===== src/rtl/uart_tx_engine.sv =====
// uart_tx_engine: FIFO-buffered UART transmitter. Sends start, 7/8 data bits LSB first,
// optional parity and one stop bit, with bit timing taken from an oversample strobe.
module uart_tx_engine #(
    parameter int unsigned OVERSAMPLE = 16,
    parameter int unsigned FIFO_DEPTH = 4
) (
    input  logic       ACLK,
    input  logic       ARESETn,
    input  logic       tx_sample_pulse,
    input  logic       data_bits,
    input  logic       parity_en,
    input  logic       parity_odd0_even1,
    input  logic       tx_data_reg_wr,
    input  logic [7:0] tx_data,
    output logic       tx_ready,
    output logic       tx_empty,
    output logic       tx_busy,
    output logic       overflow,
    output logic       UART_TX
);

    localparam int unsigned AW  = (FIFO_DEPTH > 1) ? $clog2(FIFO_DEPTH) : 1;
    localparam int unsigned CW  = AW + 1;
    localparam int unsigned OSW = (OVERSAMPLE > 1) ? $clog2(OVERSAMPLE) : 1;
    localparam logic [CW-1:0]  FULL_CNT = CW'(FIFO_DEPTH);
    localparam logic [OSW-1:0] OS_LAST  = OSW'(OVERSAMPLE - 1);

    typedef enum logic [2:0] {
        S_IDLE,
        S_START,
        S_DATA,
        S_PARITY,
        S_STOP
    } state_t;

    // Frame format captured at pop so mid-frame config writes cannot corrupt a frame
    typedef struct packed {
        logic eight_bits;
        logic par_en;
        logic par_bit;
    } frame_cfg_t;

    state_t         state, state_d;
    logic           pop;

    logic [7:0]     fifo_mem [FIFO_DEPTH];
    logic [AW-1:0]  wr_ptr, rd_ptr;
    logic [CW-1:0]  fifo_cnt, fifo_cnt_d;
    logic           fifo_full, fifo_nempty, push;
    logic [7:0]     pop_byte, sent_byte;

    logic [OSW-1:0] os_cnt, os_cnt_d;
    logic [2:0]     bit_cnt, bit_cnt_d;
    logic [7:0]     shift, shift_d;
    frame_cfg_t     cfg, cfg_d;
    logic           bit_tick, last_bit;

    logic           line_d, busy_d, empty_d, ready_d, ovf_d;

    assign fifo_full   = (fifo_cnt == FULL_CNT);
    assign fifo_nempty = (fifo_cnt != '0);
    assign push        = tx_data_reg_wr && !fifo_full;
    assign pop_byte    = fifo_mem[rd_ptr];
    assign sent_byte   = {pop_byte[7] & data_bits, pop_byte[6:0]};
    assign bit_tick    = tx_sample_pulse && (os_cnt == OS_LAST);
    assign last_bit    = (bit_cnt == (cfg.eight_bits ? 3'd7 : 3'd6));

    // Holding FIFO storage; flushing is done by the pointer/count reset
    always_ff @(posedge ACLK) begin
        if (push) begin
            fifo_mem[wr_ptr] <= tx_data;
        end
    end

    always_comb begin
        fifo_cnt_d = fifo_cnt;
        if (push && !pop) begin
            fifo_cnt_d = fifo_cnt + CW'(1);
        end else if (pop && !push) begin
            fifo_cnt_d = fifo_cnt - CW'(1);
        end
    end

    always_ff @(posedge ACLK or negedge ARESETn) begin
        if (!ARESETn) begin
            wr_ptr   <= '0;
            rd_ptr   <= '0;
            fifo_cnt <= '0;
        end else begin
            if (push) begin
                wr_ptr <= wr_ptr + AW'(1);
            end
            if (pop) begin
                rd_ptr <= rd_ptr + AW'(1);
            end
            fifo_cnt <= fifo_cnt_d;
        end
    end

    // FSM state register
    always_ff @(posedge ACLK or negedge ARESETn) begin
        if (!ARESETn) begin
            state <= S_IDLE;
        end else begin
            state <= state_d;
        end
    end

    // Next state; a pop happens from IDLE or at the end of STOP for back-to-back frames
    always_comb begin
        state_d = state;
        pop     = 1'b0;
        case (state)
            S_IDLE: begin
                if (fifo_nempty) begin
                    state_d = S_START;
                    pop     = 1'b1;
                end
            end
            S_START: begin
                if (bit_tick) begin
                    state_d = S_DATA;
                end
            end
            S_DATA: begin
                if (bit_tick && last_bit) begin
                    state_d = cfg.par_en ? S_PARITY : S_STOP;
                end
            end
            S_PARITY: begin
                if (bit_tick) begin
                    state_d = S_STOP;
                end
            end
            S_STOP: begin
                if (bit_tick) begin
                    if (fifo_nempty) begin
                        state_d = S_START;
                        pop     = 1'b1;
                    end else begin
                        state_d = S_IDLE;
                    end
                end
            end
            default: begin
                state_d = S_IDLE;
            end
        endcase
    end

    // Serialiser datapath: oversample counter, bit counter, shift register, frame config
    always_comb begin
        os_cnt_d  = os_cnt;
        bit_cnt_d = bit_cnt;
        shift_d   = shift;
        cfg_d     = cfg;
        if (pop) begin
            os_cnt_d         = '0;
            bit_cnt_d        = '0;
            shift_d          = pop_byte;
            cfg_d.eight_bits = data_bits;
            cfg_d.par_en     = parity_en;
            cfg_d.par_bit    = parity_odd0_even1 ? ^sent_byte : ~^sent_byte;
        end else if ((state != S_IDLE) && tx_sample_pulse) begin
            os_cnt_d = bit_tick ? '0 : os_cnt + OSW'(1);
            if ((state == S_DATA) && bit_tick) begin
                shift_d   = {1'b0, shift[7:1]};
                bit_cnt_d = bit_cnt + 3'd1;
            end
        end
    end

    always_ff @(posedge ACLK or negedge ARESETn) begin
        if (!ARESETn) begin
            os_cnt  <= '0;
            bit_cnt <= '0;
            shift   <= '0;
            cfg     <= '0;
        end else begin
            os_cnt  <= os_cnt_d;
            bit_cnt <= bit_cnt_d;
            shift   <= shift_d;
            cfg     <= cfg_d;
        end
    end

    // Output decode from the next state so registered outputs line up with the state
    always_comb begin
        line_d = 1'b1;
        busy_d = 1'b1;
        case (state_d)
            S_IDLE:   busy_d = 1'b0;
            S_START:  line_d = 1'b0;
            S_DATA:   line_d = shift_d[0];
            S_PARITY: line_d = cfg_d.par_bit;
            default:  line_d = 1'b1;
        endcase
        empty_d = !busy_d && (fifo_cnt_d == '0);
        ready_d = (fifo_cnt_d != FULL_CNT);
        ovf_d   = tx_data_reg_wr && fifo_full;
    end

    always_ff @(posedge ACLK or negedge ARESETn) begin
        if (!ARESETn) begin
            UART_TX  <= 1'b1;
            tx_busy  <= 1'b0;
            tx_empty <= 1'b1;
            tx_ready <= 1'b1;
            overflow <= 1'b0;
        end else begin
            UART_TX  <= line_d;
            tx_busy  <= busy_d;
            tx_empty <= empty_d;
            tx_ready <= ready_d;
            overflow <= ovf_d;
        end
    end

endmodule


===== config.mk =====
export PLATFORM = asap7
export DESIGN_NAME = uart_tx_engine
export DESIGN_NICKNAME = d
export VERILOG_FILES = /design/src/rtl/uart_tx_engine.sv
export SDC_FILE = /design/constraint.sdc
export NUM_CORES = 1
export LEC_CHECK = 0
export BUFFER_PORTS_ARGS = -buffer_cell BUFx2_ASAP7_75t_R
export CAP_MARGIN = 15
export CORE_UTILIZATION = 50
export CORNER = WC
export CTS_BUF_LIST = BUFx16f_ASAP7_75t_R
export DETAILED_ROUTE_END_ITERATION = 16
export PLACE_DENSITY = 0.69
export SETUP_SLACK_MARGIN = 2.0
export SKIP_LAST_GASP = 1
export SLEW_MARGIN = 25
export SYNTH_ARGS = -nofsm -noshare
export SYNTH_HDL_FRONTEND = slang
export SYNTH_SLANG_ARGS = --single-unit
export TNS_END_PERCENT = 20

===== constraint.sdc =====
# times in ps, capacitances in fF
create_clock -name ACLK -period 630 [get_ports ACLK]
set_clock_uncertainty 10 [all_clocks]
set_input_delay 126 -clock ACLK [delete_from_list [all_inputs] [get_ports ACLK]]
set_output_delay 126 -clock ACLK [all_outputs]
set_load 0.5 [all_outputs]

* Word-level counts from Yosys, hierarchy flattened
Memory sizes are Yosys's and may differ from the RTL's.
Index checks and enable logic that the tools add are counted.
** Operators by class
- Add/subtract/negate cells :: 6
- Equal/unequal tests :: 11
- Muxes and demuxes :: 29
- Bitwise operators :: 1
- Reductions and logical operators :: 22
** Operators by type and width (number)
- two-way mux 3 bit :: 11
- two-way mux 8 bit :: 3
- case mux 3 bit (5 select lines) :: 1
- equality test 3 x 2 -> 1 bit, second input constant :: 4
- two-way mux 4 bit :: 3
- logical AND 1 bit :: 9
- logical NOT 3 bit :: 3
- two-way mux 1 bit :: 9
- XNOR reduction 8 bit :: 1
- XOR reduction 8 bit :: 1
- adder 3 x 1 -> 3 bit, second input constant :: 2
- equality test 3 x 1 -> 1 bit, second input constant :: 2
- equality test 3 bit, second input constant :: 2
- nonzero test 3 bit :: 2
- adder 2 x 1 -> 2 bit, second input constant :: 2
- adder 4 x 1 -> 4 bit, second input constant :: 1
- equality test 4 bit, second input constant :: 1
- nonzero test 2 bit :: 2
- equality test 3 bit :: 1
- logical NOT 1 bit :: 3
- != test 3 bit, second input constant :: 1
- case mux 1 bit (3 select lines) :: 1
- subtractor 3 x 1 -> 3 bit, second input constant :: 1
- case mux 1 bit (2 select lines) :: 1
- 2 further kinds :: 2
** Word-level totals
- Register bits :: 33
- Memory bits (writable) :: 32
- Input port bits :: 15
- Memories :: 1
** Memories
- fifo_mem :: words 4, bits a word 8, read ports 1, clocked after Yosys merged registers in 0, wr ports 1, line 46 : logic [7:0] fifo_mem [FIFO_DEPTH];

* Longest topological paths before layout
Gate-level depths: netlist of run 1.
- Depth after elaboration :: 9
- Depth in mapped cells :: 10
- Gate-level depth less buffers :: 8

* Worst setup path before layout of run 1
No wires, ideal clock.
- Path kind :: reg2reg
- Start point :: register rd_ptr[1]
- End point :: register UART_TX
- Library setup time :: 33.9 ps
- Data arrival time :: 518.3 ps
- Setup slack :: 67.8 ps
- Stages on the path, launching flop included :: 10
- Path through :: DFFASRHQNx1 BUFx6f BUFx3 OA211x2 NOR2x1 XNOR2x2 OR3x1 AO221x1 NAND3x2 AO21x2
** RTL lines
- start: declaration :: line 47 : logic [AW-1:0] wr_ptr, rd_ptr;
- start signal: assignment :: line 94 : rd_ptr <= rd_ptr + AW'(1);
- end signal: assignment :: line 211 : UART_TX <= line_d;
- end: declaration :: line 19 : output logic UART_TX

==> results of run 1 <==
==> path summary, 6_finish.rpt <==
| kind | start | end | cells after the start |
|---|---|---|---|
| max | rd_ptr[0] | UART_TX | 8 |
| min in group ACLK | shift[5] | shift[5] | 1 |
| min | ARESETn | fifo_cnt[1] | 1 |
| max reg2reg | rd_ptr[0] | UART_TX | 8 |
| min reg2reg | shift[5] | shift[5] | 1 |
| max in group asynchronous | ARESETn | UART_TX | 3 |
==> cells in the mapped netlist, types with 4 or more instances <==
master        n
NAND2x1      21
OA211x2      11
BUFx2        13
DFFASRHQNx1  33
OR3x1        13
NOR2x1       34
INVx1        35
AO21x1       33
XNOR2x2       8
OA21x2       19
AOI211x1      6
OAI21x1      11
OA22x2        4
AND2x2       21
AND3x1        8
AND4x1        4
DFFHQNx1     32
AO211x2       9
==> layer usage <==
layer,wire (um),vias up,global-route usage [%]
M1,-,1235,-
M2,343,1701,17.9
M3,365,128,13.2
M4,60,21,2.26
M5,18,0,2.28
M6,0,0,0
M7,0,-,0
==> power groups by stage <==
| stage | sequential, mW | clock (mW) | combinational [mW] |
|---|---|---|---|
| 2_1_floorplan | 0.206 | 0 | 0.228 |
| 3_3_place_gp | 0.211 | 0 | 0.245 |
| 3_5_place_dp | 0.211 | 0 | 0.247 |
| 4_1_cts | 0.210 | 0.143 | 0.248 |
| 5_1_grt | 0.213 | 0.146 | 0.263 |
| 6_report | 0.210 | 0.142 | 0.250 |
==> metrics by stage <==
step | area, um2 | util (%)
floorplan | 50.2 | -
global placement | 52.9 | 55.3
detailed placement | 52.9 | 55.3
CTS | 56.8 | 59.4
global route | 57.4 | 60.0
finish | 57.4 | 60.0
==> state kept, by name, indices dropped and copies added, names as in the netlist <==
name and cells:
rd_ptr 2, wr_ptr 2, tx_ready 1, shift 8, overflow 1, state 3, cfg 3, fifo_cnt 3
UART_TX 1, os_cnt 4, tx_empty 1, tx_busy 1, bit_cnt 3, fifo_mem 32
==> cell families (layout without fill, tap and decap cells) <==
kind of cell | Yosys count | count (layout) | share of synthesized area (%)
and+or+nand+nor | 110 | 110 | 20.6
AOI/OAI and AO/OA | 102 | 102 | 25.1
DFF | 65 | 65 | 44.7
other | 1 | 33 | 0.0896
xor gates and xnor gates | 11 | 11 | 3.61
buffers and inverters | 52 | 80 | 5.85
==> final cells by class <==
type / instances / area [um2]
Clock inverter: 5 / 0.394
Tie cell: 33 / 1.44
Clock buffer: 11 / 3.53
Tap cell: 72 / 2.10
Sequential cell: 65 / 21.8
Timing Repair Buffer: 28 / 2.36
Fill cell: 478 / 38.2
Inverter: 36 / 1.59
Multi-Input combinational cell: 223 / 24.1
==> metrics.txt, run 1 <==
CTS root buffer BUFx16f; kind of critical path flop to flop; syn avg cell area approximately 0.14 um2; first-pass GRT wire length 1300 um; number of diodes 0; share of the synthesized area in the top cell type about a quarter; Hold Vio Cnt, Final 0; Total GRT Usage 7.20%; top_reg_cell synth DFFASRHQNx1; R2R Setup Slk 40 ps; Die Y approximately 12 um; Tmin final 590 ps; CP bufs+invs 1; final setup vio count 0; fmax between 1500 and 2000 MHz; Critical Path Fanout Max 10; CTS resizes 0; Syn. warnings 1; Synth Instances between 300 and 400; path category of the worst min-delay check input port to asynchronous set/reset pin; crit start category flop; routed wire length 788 um; routed via count about 3,000; Worst-Skew Late Latency 66 ps; critical path arrival 612 ps; worst setup margin 40.1 ps; Avg WL per Cell 1.67 um; CTS tree done; port bufs 19; Logic pwr share 41.5%; leading area contributor after synthesis DFFASRHQNx1; slew margin rel. about 30%; Top Ports 20; postcts setup bufs 0; post-synthesis cell area ~49 um2; Max stage delay cell, worst path DFFASRHQNx1; endpoint class of the critical path flop; Slowest Stage Delay on Critical Path 107 ps; async set-reset flop share out of synthesis between 50% and 60%; die area 141 um2; clk sink count 65; vias in the first global route 2,811; Static Leak roughly 580 nW; 1st-pass router iterations 4; DPL Wire Length 560 um; ranking of synthesized cells by area DFFASRHQNx1 26%, DFFHQNx1 19%, NOR2x1 6.1%, AO21x1 5.9%, AO211x2 4.3%; status finished clean; pre-CTS WS 47.5 ps; CORE AREA ~96 um2; Pwr Total 0.602 mW; Finished Layout Cells 473; ratio of cells with drive above 1 in the final layout 30.9%; hold_ws 48.3 ps; Initial DRC Count 67; commonest non-fill, non-tap cell in the layout INVx1; DR vias/cell 6.52; Switching Fraction 33.6%; PD cells 10,500 nW/um2; CTS clk-pin slew, worst paths roughly 16 ps; # rows 36; Synth-to-Final Area Change 17.4%; Max Slew Vio Count 0; Initial Utilization 51.1%; CTS buffer count 9; total global routing overflow 0; dpl cells 453; maximum number of pins on one net before global-route repair 34; CTS Hold Bufs 0; Critical Path RT 652 ps; Post-DRT Antenna Nets 0; Worst Max-Slew Pin Slew 225 ps; CP most frequent cell OA211x2; Seq/Total Area, Yosys between 40 and 50%; clk buf depth 2; cell internal pwr 0.399 mW; RSZ-0062 raised after global routing false; H-tree depth 3; setup TNS 0 ps; GPL Wtd Cong 0.529; NetSw 0.202 mW; die width between 10 and 15 um; Clk pwr share 23.6%; VDD IR max 3400 uV; Yosys cell types 33; Flop pwr share 34.9%; drt drc 0; # nets final between 400 and 500; flops & latches, synth 65; crit-path cells INVx1 -> OA211x2 -> OA211x2 -> OA211x2 -> OR3x1 -> AO221x1 -> NAND3x2 -> AO21x2; max-cap violation count 0; most frequent cells in the layout 36 x INVx1, 34 x NOR2x1, 33 x DFFASRHQNx1, 33 x TIEHIx1, 33 x AO21x1; period utilization 93.6%; Top delay family on crit path compound AO/OA/AOI/OAI gates
Note: power is estimated with default switching activity, not from simulation.
==> run 2: changes to the inputs <==
--- a/config.mk
+++ b/config.mk
@@ -9,7 +9,7 @@
 export CAP_MARGIN = 15
 export CORE_UTILIZATION = 50
 export CORNER = WC
-export CTS_BUF_LIST = BUFx16f_ASAP7_75t_R
+export CTS_BUF_LIST = BUFx4_ASAP7_75t_R BUFx8_ASAP7_75t_R
 export DETAILED_ROUTE_END_ITERATION = 16
 export PLACE_DENSITY = 0.69
 export SETUP_SLACK_MARGIN = 2.0
==> run 2 against run 1 <==
  * Non-clock buffer count is the same
  * Critical path depth is the same
  * Sequential power is essentially flat
==> metrics.txt, run 2 (synthesis gave the netlist of run 1 again) <==
status finished clean; Critical Path RT 682 ps; reg2reg end UART_TX; Synth-to-Final Area Change 12.4%; VDD IR max roughly 2300 uV; CTS clk-pin slew, worst paths 37 ps; cells on worst reg2reg path 8; # rows 36; RR Startpoint rd_ptr[0]; most frequent cells in the layout 36 x INVx1, 34 x NOR2x1, 33 x DFFASRHQNx1, 33 x TIEHIx1, 33 x AO21x1; critical path arrival 640 ps; CTS resizes 0; Top Ports 20; Largest regs fifo_mem: 32 flops, shift: 8 flops, os_cnt: 4 flops; Tmin final 588 ps; die width 11.9 um; CTS Hold Bufs 0; CTS tree done; slew margin rel. 30.5%; PD cells 9450 nW/um2; crit start category flop; # nets final slightly above 400; R2R Setup Slk 42 ps; Total GRT Usage under 10%; maximum number of pins on one net before global-route repair 34; first-pass GRT wire length 1270 um; Critical Path Fanout Max 10; Initial Utilization roughly half; worst setup margin approximately 42 ps; port bufs 19; GPL Wtd Cong 0.529; kind of critical path flop to flop; 1st-pass router iterations 3; CP most frequent cell OA211x2; Worst-Skew Late Latency 92 ps; DR WL M4 approximately 52 um; max-cap violation count 0; commonest non-fill, non-tap cell in the layout INVx1; DR vias/cell 6.39; CORE AREA 95.5 um2; Avg WL per Cell 1.63 um; clk buf depth 2; RSZ-0062 raised after global routing false; number of diodes 0; Max stage delay cell, worst path DFFASRHQNx1; routed via count 3,023; drt drc 0; clk sink count 65; CTS root buffer BUFx4; Die Y 11.9 um; M3 routed WL about 360 um; period utilization 93.4%; H-tree depth 3; Initial DRC Count 58; total global routing overflow 0; Post-DRT Antenna Nets 0; endpoint class of the critical path flop; Hold Vio Cnt, Final 0; postcts setup bufs 0; Top delay family on crit path compound AO/OA/AOI/OAI gates; die area 141 um2; path category of the worst min-delay check input port to asynchronous set/reset pin; DPL Wire Length 560 um; CP bufs+invs 1; max reg flops 32; routed wire length 771 um; Slowest Stage Delay on Critical Path between 100 and 150 ps; Largest Register fifo_mem; DRT M2 WL 339 um; Worst Max-Slew Pin Slew between 200 and 250 ps; Max Slew Vio Count 0; fmax 1700 MHz; final setup vio count 0; pre-CTS WS 47.5 ps; Static Leak roughly 520 nW; CTS buffer count 9; vias in the first global route 2,797; crit-path cells INVx1 -> OA211x2 -> OA211x2 -> OA211x2 -> OR3x1 -> AO221x1 -> NAND3x2 -> AO21x2; ratio of cells with drive above 1 in the final layout 30.9%; setup TNS 0 ps; CP startpoint rd_ptr[0]
run 2: changes by cell type in the layout (fill, tap and decap cells not counted):
cell / change
BUFx16f: -11
BUFx4: +9
INVx4: +2
run 2: how the worst max path moves through the flow:
stage | to | slack [ps] | cells after the start
floorplan | UART_TX | 68 | 9
global placement | UART_TX | 56 | 8
detailed placement | UART_TX | 48 | 8
CTS | UART_TX | 40 | 8
global route | UART_TX | 20 | 8
finish | UART_TX | 42 | 8
run 2: layer usage:
layer  track usage (%)  part of all wire (%)
M7                   0                     0
M6                   0                     0
M5                2.37                   2.6
M4                2.00                   6.7
M3                12.9                    47
M2                17.4                    44
run 2: per-stage QoR:
step / instance area (um2) / util (%) / instances / total power, mW / hold WS [ps]
floorplan: 50.2 / - / 373 / 0.434 / 67.8
global placement: 52.9 / 55.3 / 453 / 0.456 / 71.6
detailed placement: 52.9 / 55.3 / 453 / 0.458 / 72.1
CTS: 54.3 / 56.9 / 469 / 0.519 / 54.5
global route: 54.9 / 57.5 / 473 / 0.539 / 9.52
finish: 54.9 / 57.5 / 473 / 0.519 / 14.0
run 2: where the power goes:
part	internal (mW)	total, mW	switching (mW)
logic	0.132	0.249	0.116
registers	0.169	0.208	0.0394
clock network	0.0243	0.0618	0.0375
run 2: area by class of cell:
type	instances	area (um2)
fill	496	40.6
multi-input combinational	223	24.1
tap	72	2.10
sequential	65	21.8
clock inverter	7	0.569
timing repair buffer	28	2.36
clock buffer	9	0.919
inverter	36	1.59
tie	33	1.44
==> run 3: changes to the inputs <==
--- a/config.mk
+++ b/config.mk
@@ -12,6 +12,7 @@
 export CTS_BUF_LIST = BUFx4_ASAP7_75t_R BUFx8_ASAP7_75t_R
 export DETAILED_ROUTE_END_ITERATION = 16
 export PLACE_DENSITY = 0.69
+export RECOVER_POWER = 50
 export SETUP_SLACK_MARGIN = 2.0
 export SKIP_LAST_GASP = 1
 export SLEW_MARGIN = 25
==> run 3 against run 2 <==
  * Combinational power is essentially flat
  * Power is essentially flat
  * Fmax is essentially flat
  * Highest routed layer unchanged
  * Cell area shrank 0.50%
  * Critical endpoint unchanged
  * Wire length grew 0.65%
  * Clock-buffer cell count is the same
  * Utilization shrank 0.29 points
  * Critical path type unchanged
==> metrics.txt, run 3 (synthesis gave the netlist of run 1 again) <==
status finished clean; Initial Utilization 51.1%; kind of critical path flop to flop; fmax 1700 MHz; CTS root buffer BUFx4; Largest Register fifo_mem; slew margin rel. ~31%; maximum number of pins on one net before global-route repair 34; CTS resizes 0; Slowest Stage Delay on Critical Path 112 ps; VDD IR max 2290 uV; Worst-Skew Late Latency 92 ps; Fillers 502; clk buf depth 2; Avg WL per Cell 1.64 um; Hold Vio Cnt, Final 0; Max Slew Vio Count 0; DPL Wire Length between 500 and 600 um; 1st-pass router iterations 4; port bufs 19; first-pass GRT wire length 1270 um; drt drc 0; critical path arrival 640 ps; final instance area 54.6 um2; PD cells 9490 nW/um2; die width roughly 12 um; ratio of cells with drive above 1 in the final layout 30.9%; CTS Hold Bufs 0; # rows 36; Pwr Total a little over 0.5 mW; CTS tree done; crit-path cells INVx1 -> OA211x2 -> OA211x2 -> OA211x2 -> OR3x1 -> AO221x1 -> NAND3x2 -> AO21x2; die area around 140 um2; RSZ-0062 raised after global routing false; routed via count 3,056; crit start category flop; Placed Area 52.9 um2; setup TNS 0 ps; H-tree depth 3; final setup vio count 0; endpoint class of the critical path flop; Critical Path Fanout Max 10; Top Ports 20; DR vias/cell 6.46; Die Y 11.9 um; most frequent cells in the layout 36 x INVx1, 34 x NOR2x1, 33 x DFFASRHQNx1, 33 x TIEHIx1, 33 x AO21x1; CORE AREA 95.5 um2; Largest regs fifo_mem: 32 flops, shift: 8 flops, os_cnt: 4 flops; postcts setup bufs 0; Critical Path RT 682 ps; vias in the first global route roughly 2,800; GPL Wtd Cong 0.529; number of diodes 0; CTS buffer count 9; Post-DRT Antenna Nets 0; # nets final between 400 and 500; clk sink count 65; period utilization 93.4%; max reg flops 32; routed wire length 776 um; Total GRT Usage 7.01%; CP most frequent cell OA211x2; Initial DRC Count 52; Worst Max-Slew Pin Slew 222 ps; post-layout util 57.2%; Static Leak 515 nW; Synth-to-Final Area Change 11.9%; path category of the worst min-delay check input port to asynchronous set/reset pin; commonest non-fill, non-tap cell in the layout INVx1; max-cap violation count 0; Max stage delay cell, worst path DFFASRHQNx1; total global routing overflow 0; Tmin final 588 ps; CTS clk-pin slew, worst paths 37 ps
[run 3: cell types whose count changed in the layout (fill, tap and decap cells not counted)]
cell	before	now
BUFx3	4	3
BUFx10	2	0
BUFx2	22	25
[run 3: area by class of cell]
cell class	count	area, um2	share of cell area (%)
tap	72	2.10	3.84
multi-input combinational	223	24.1	44.1
tie	33	1.44	2.64
sequential	65	21.8	40.0
clock inverter	7	0.569	1.04
inverter	36	1.59	2.91
clock buffer	9	0.919	1.68
timing repair buffer	28	2.08	3.82
[run 3: path summary, 6_finish.rpt]
kind	start	cells after the start	slack, ps	endpoint
max in group asynchronous	ARESETn	3	380	UART_TX
hold / removal	ARESETn	1	13	fifo_cnt[1]
hold reg to reg	shift[2]	1	71	shift[2]
setup reg to reg	rd_ptr[0]	8	42	UART_TX
min in group ACLK	tx_data_reg_wr	2	56	overflow
setup / recovery	rd_ptr[0]	8	42	UART_TX
[run 3: layer usage]
metal	wire [um]	global-route usage (%)	vias to the layer above
M4	56	2.00	22
M5	20	2.37	0
M3	358	12.9	127
M2	341	17.4	1672
M1	-	-	1235
M7	0	0	-
M6	0	0	0
[run 3: worst max-delay path: cells and delay by family (launching register included)]
kind,cells,cell delay (ps)
buffers and inverters,1,64
DFF,1,112
AOI/OAI and AO/OA,5,291
and+or+nand+nor,2,81
[run 3: metrics by stage]
stage | cells | setup slack, ps | hold WS, ps
after global routing | 473 | 19.8 | 8.45
after floorplan | 373 | 67.8 | 67.8
after global placement | 453 | 56.2 | 71.6
after CTS | 469 | 39.6 | 54.5
final | 473 | 41.7 | 12.9
after detailed placement | 453 | 47.5 | 72.1
[run 3: power by group]
part | total [mW] | internal (mW) | switching (mW)
Sequential | 0.208 | 0.169 | 0.0395
Clock | 0.0617 | 0.0243 | 0.0374
Combinational | 0.249 | 0.132 | 0.116
Total | 0.519 | 0.325 | 0.193
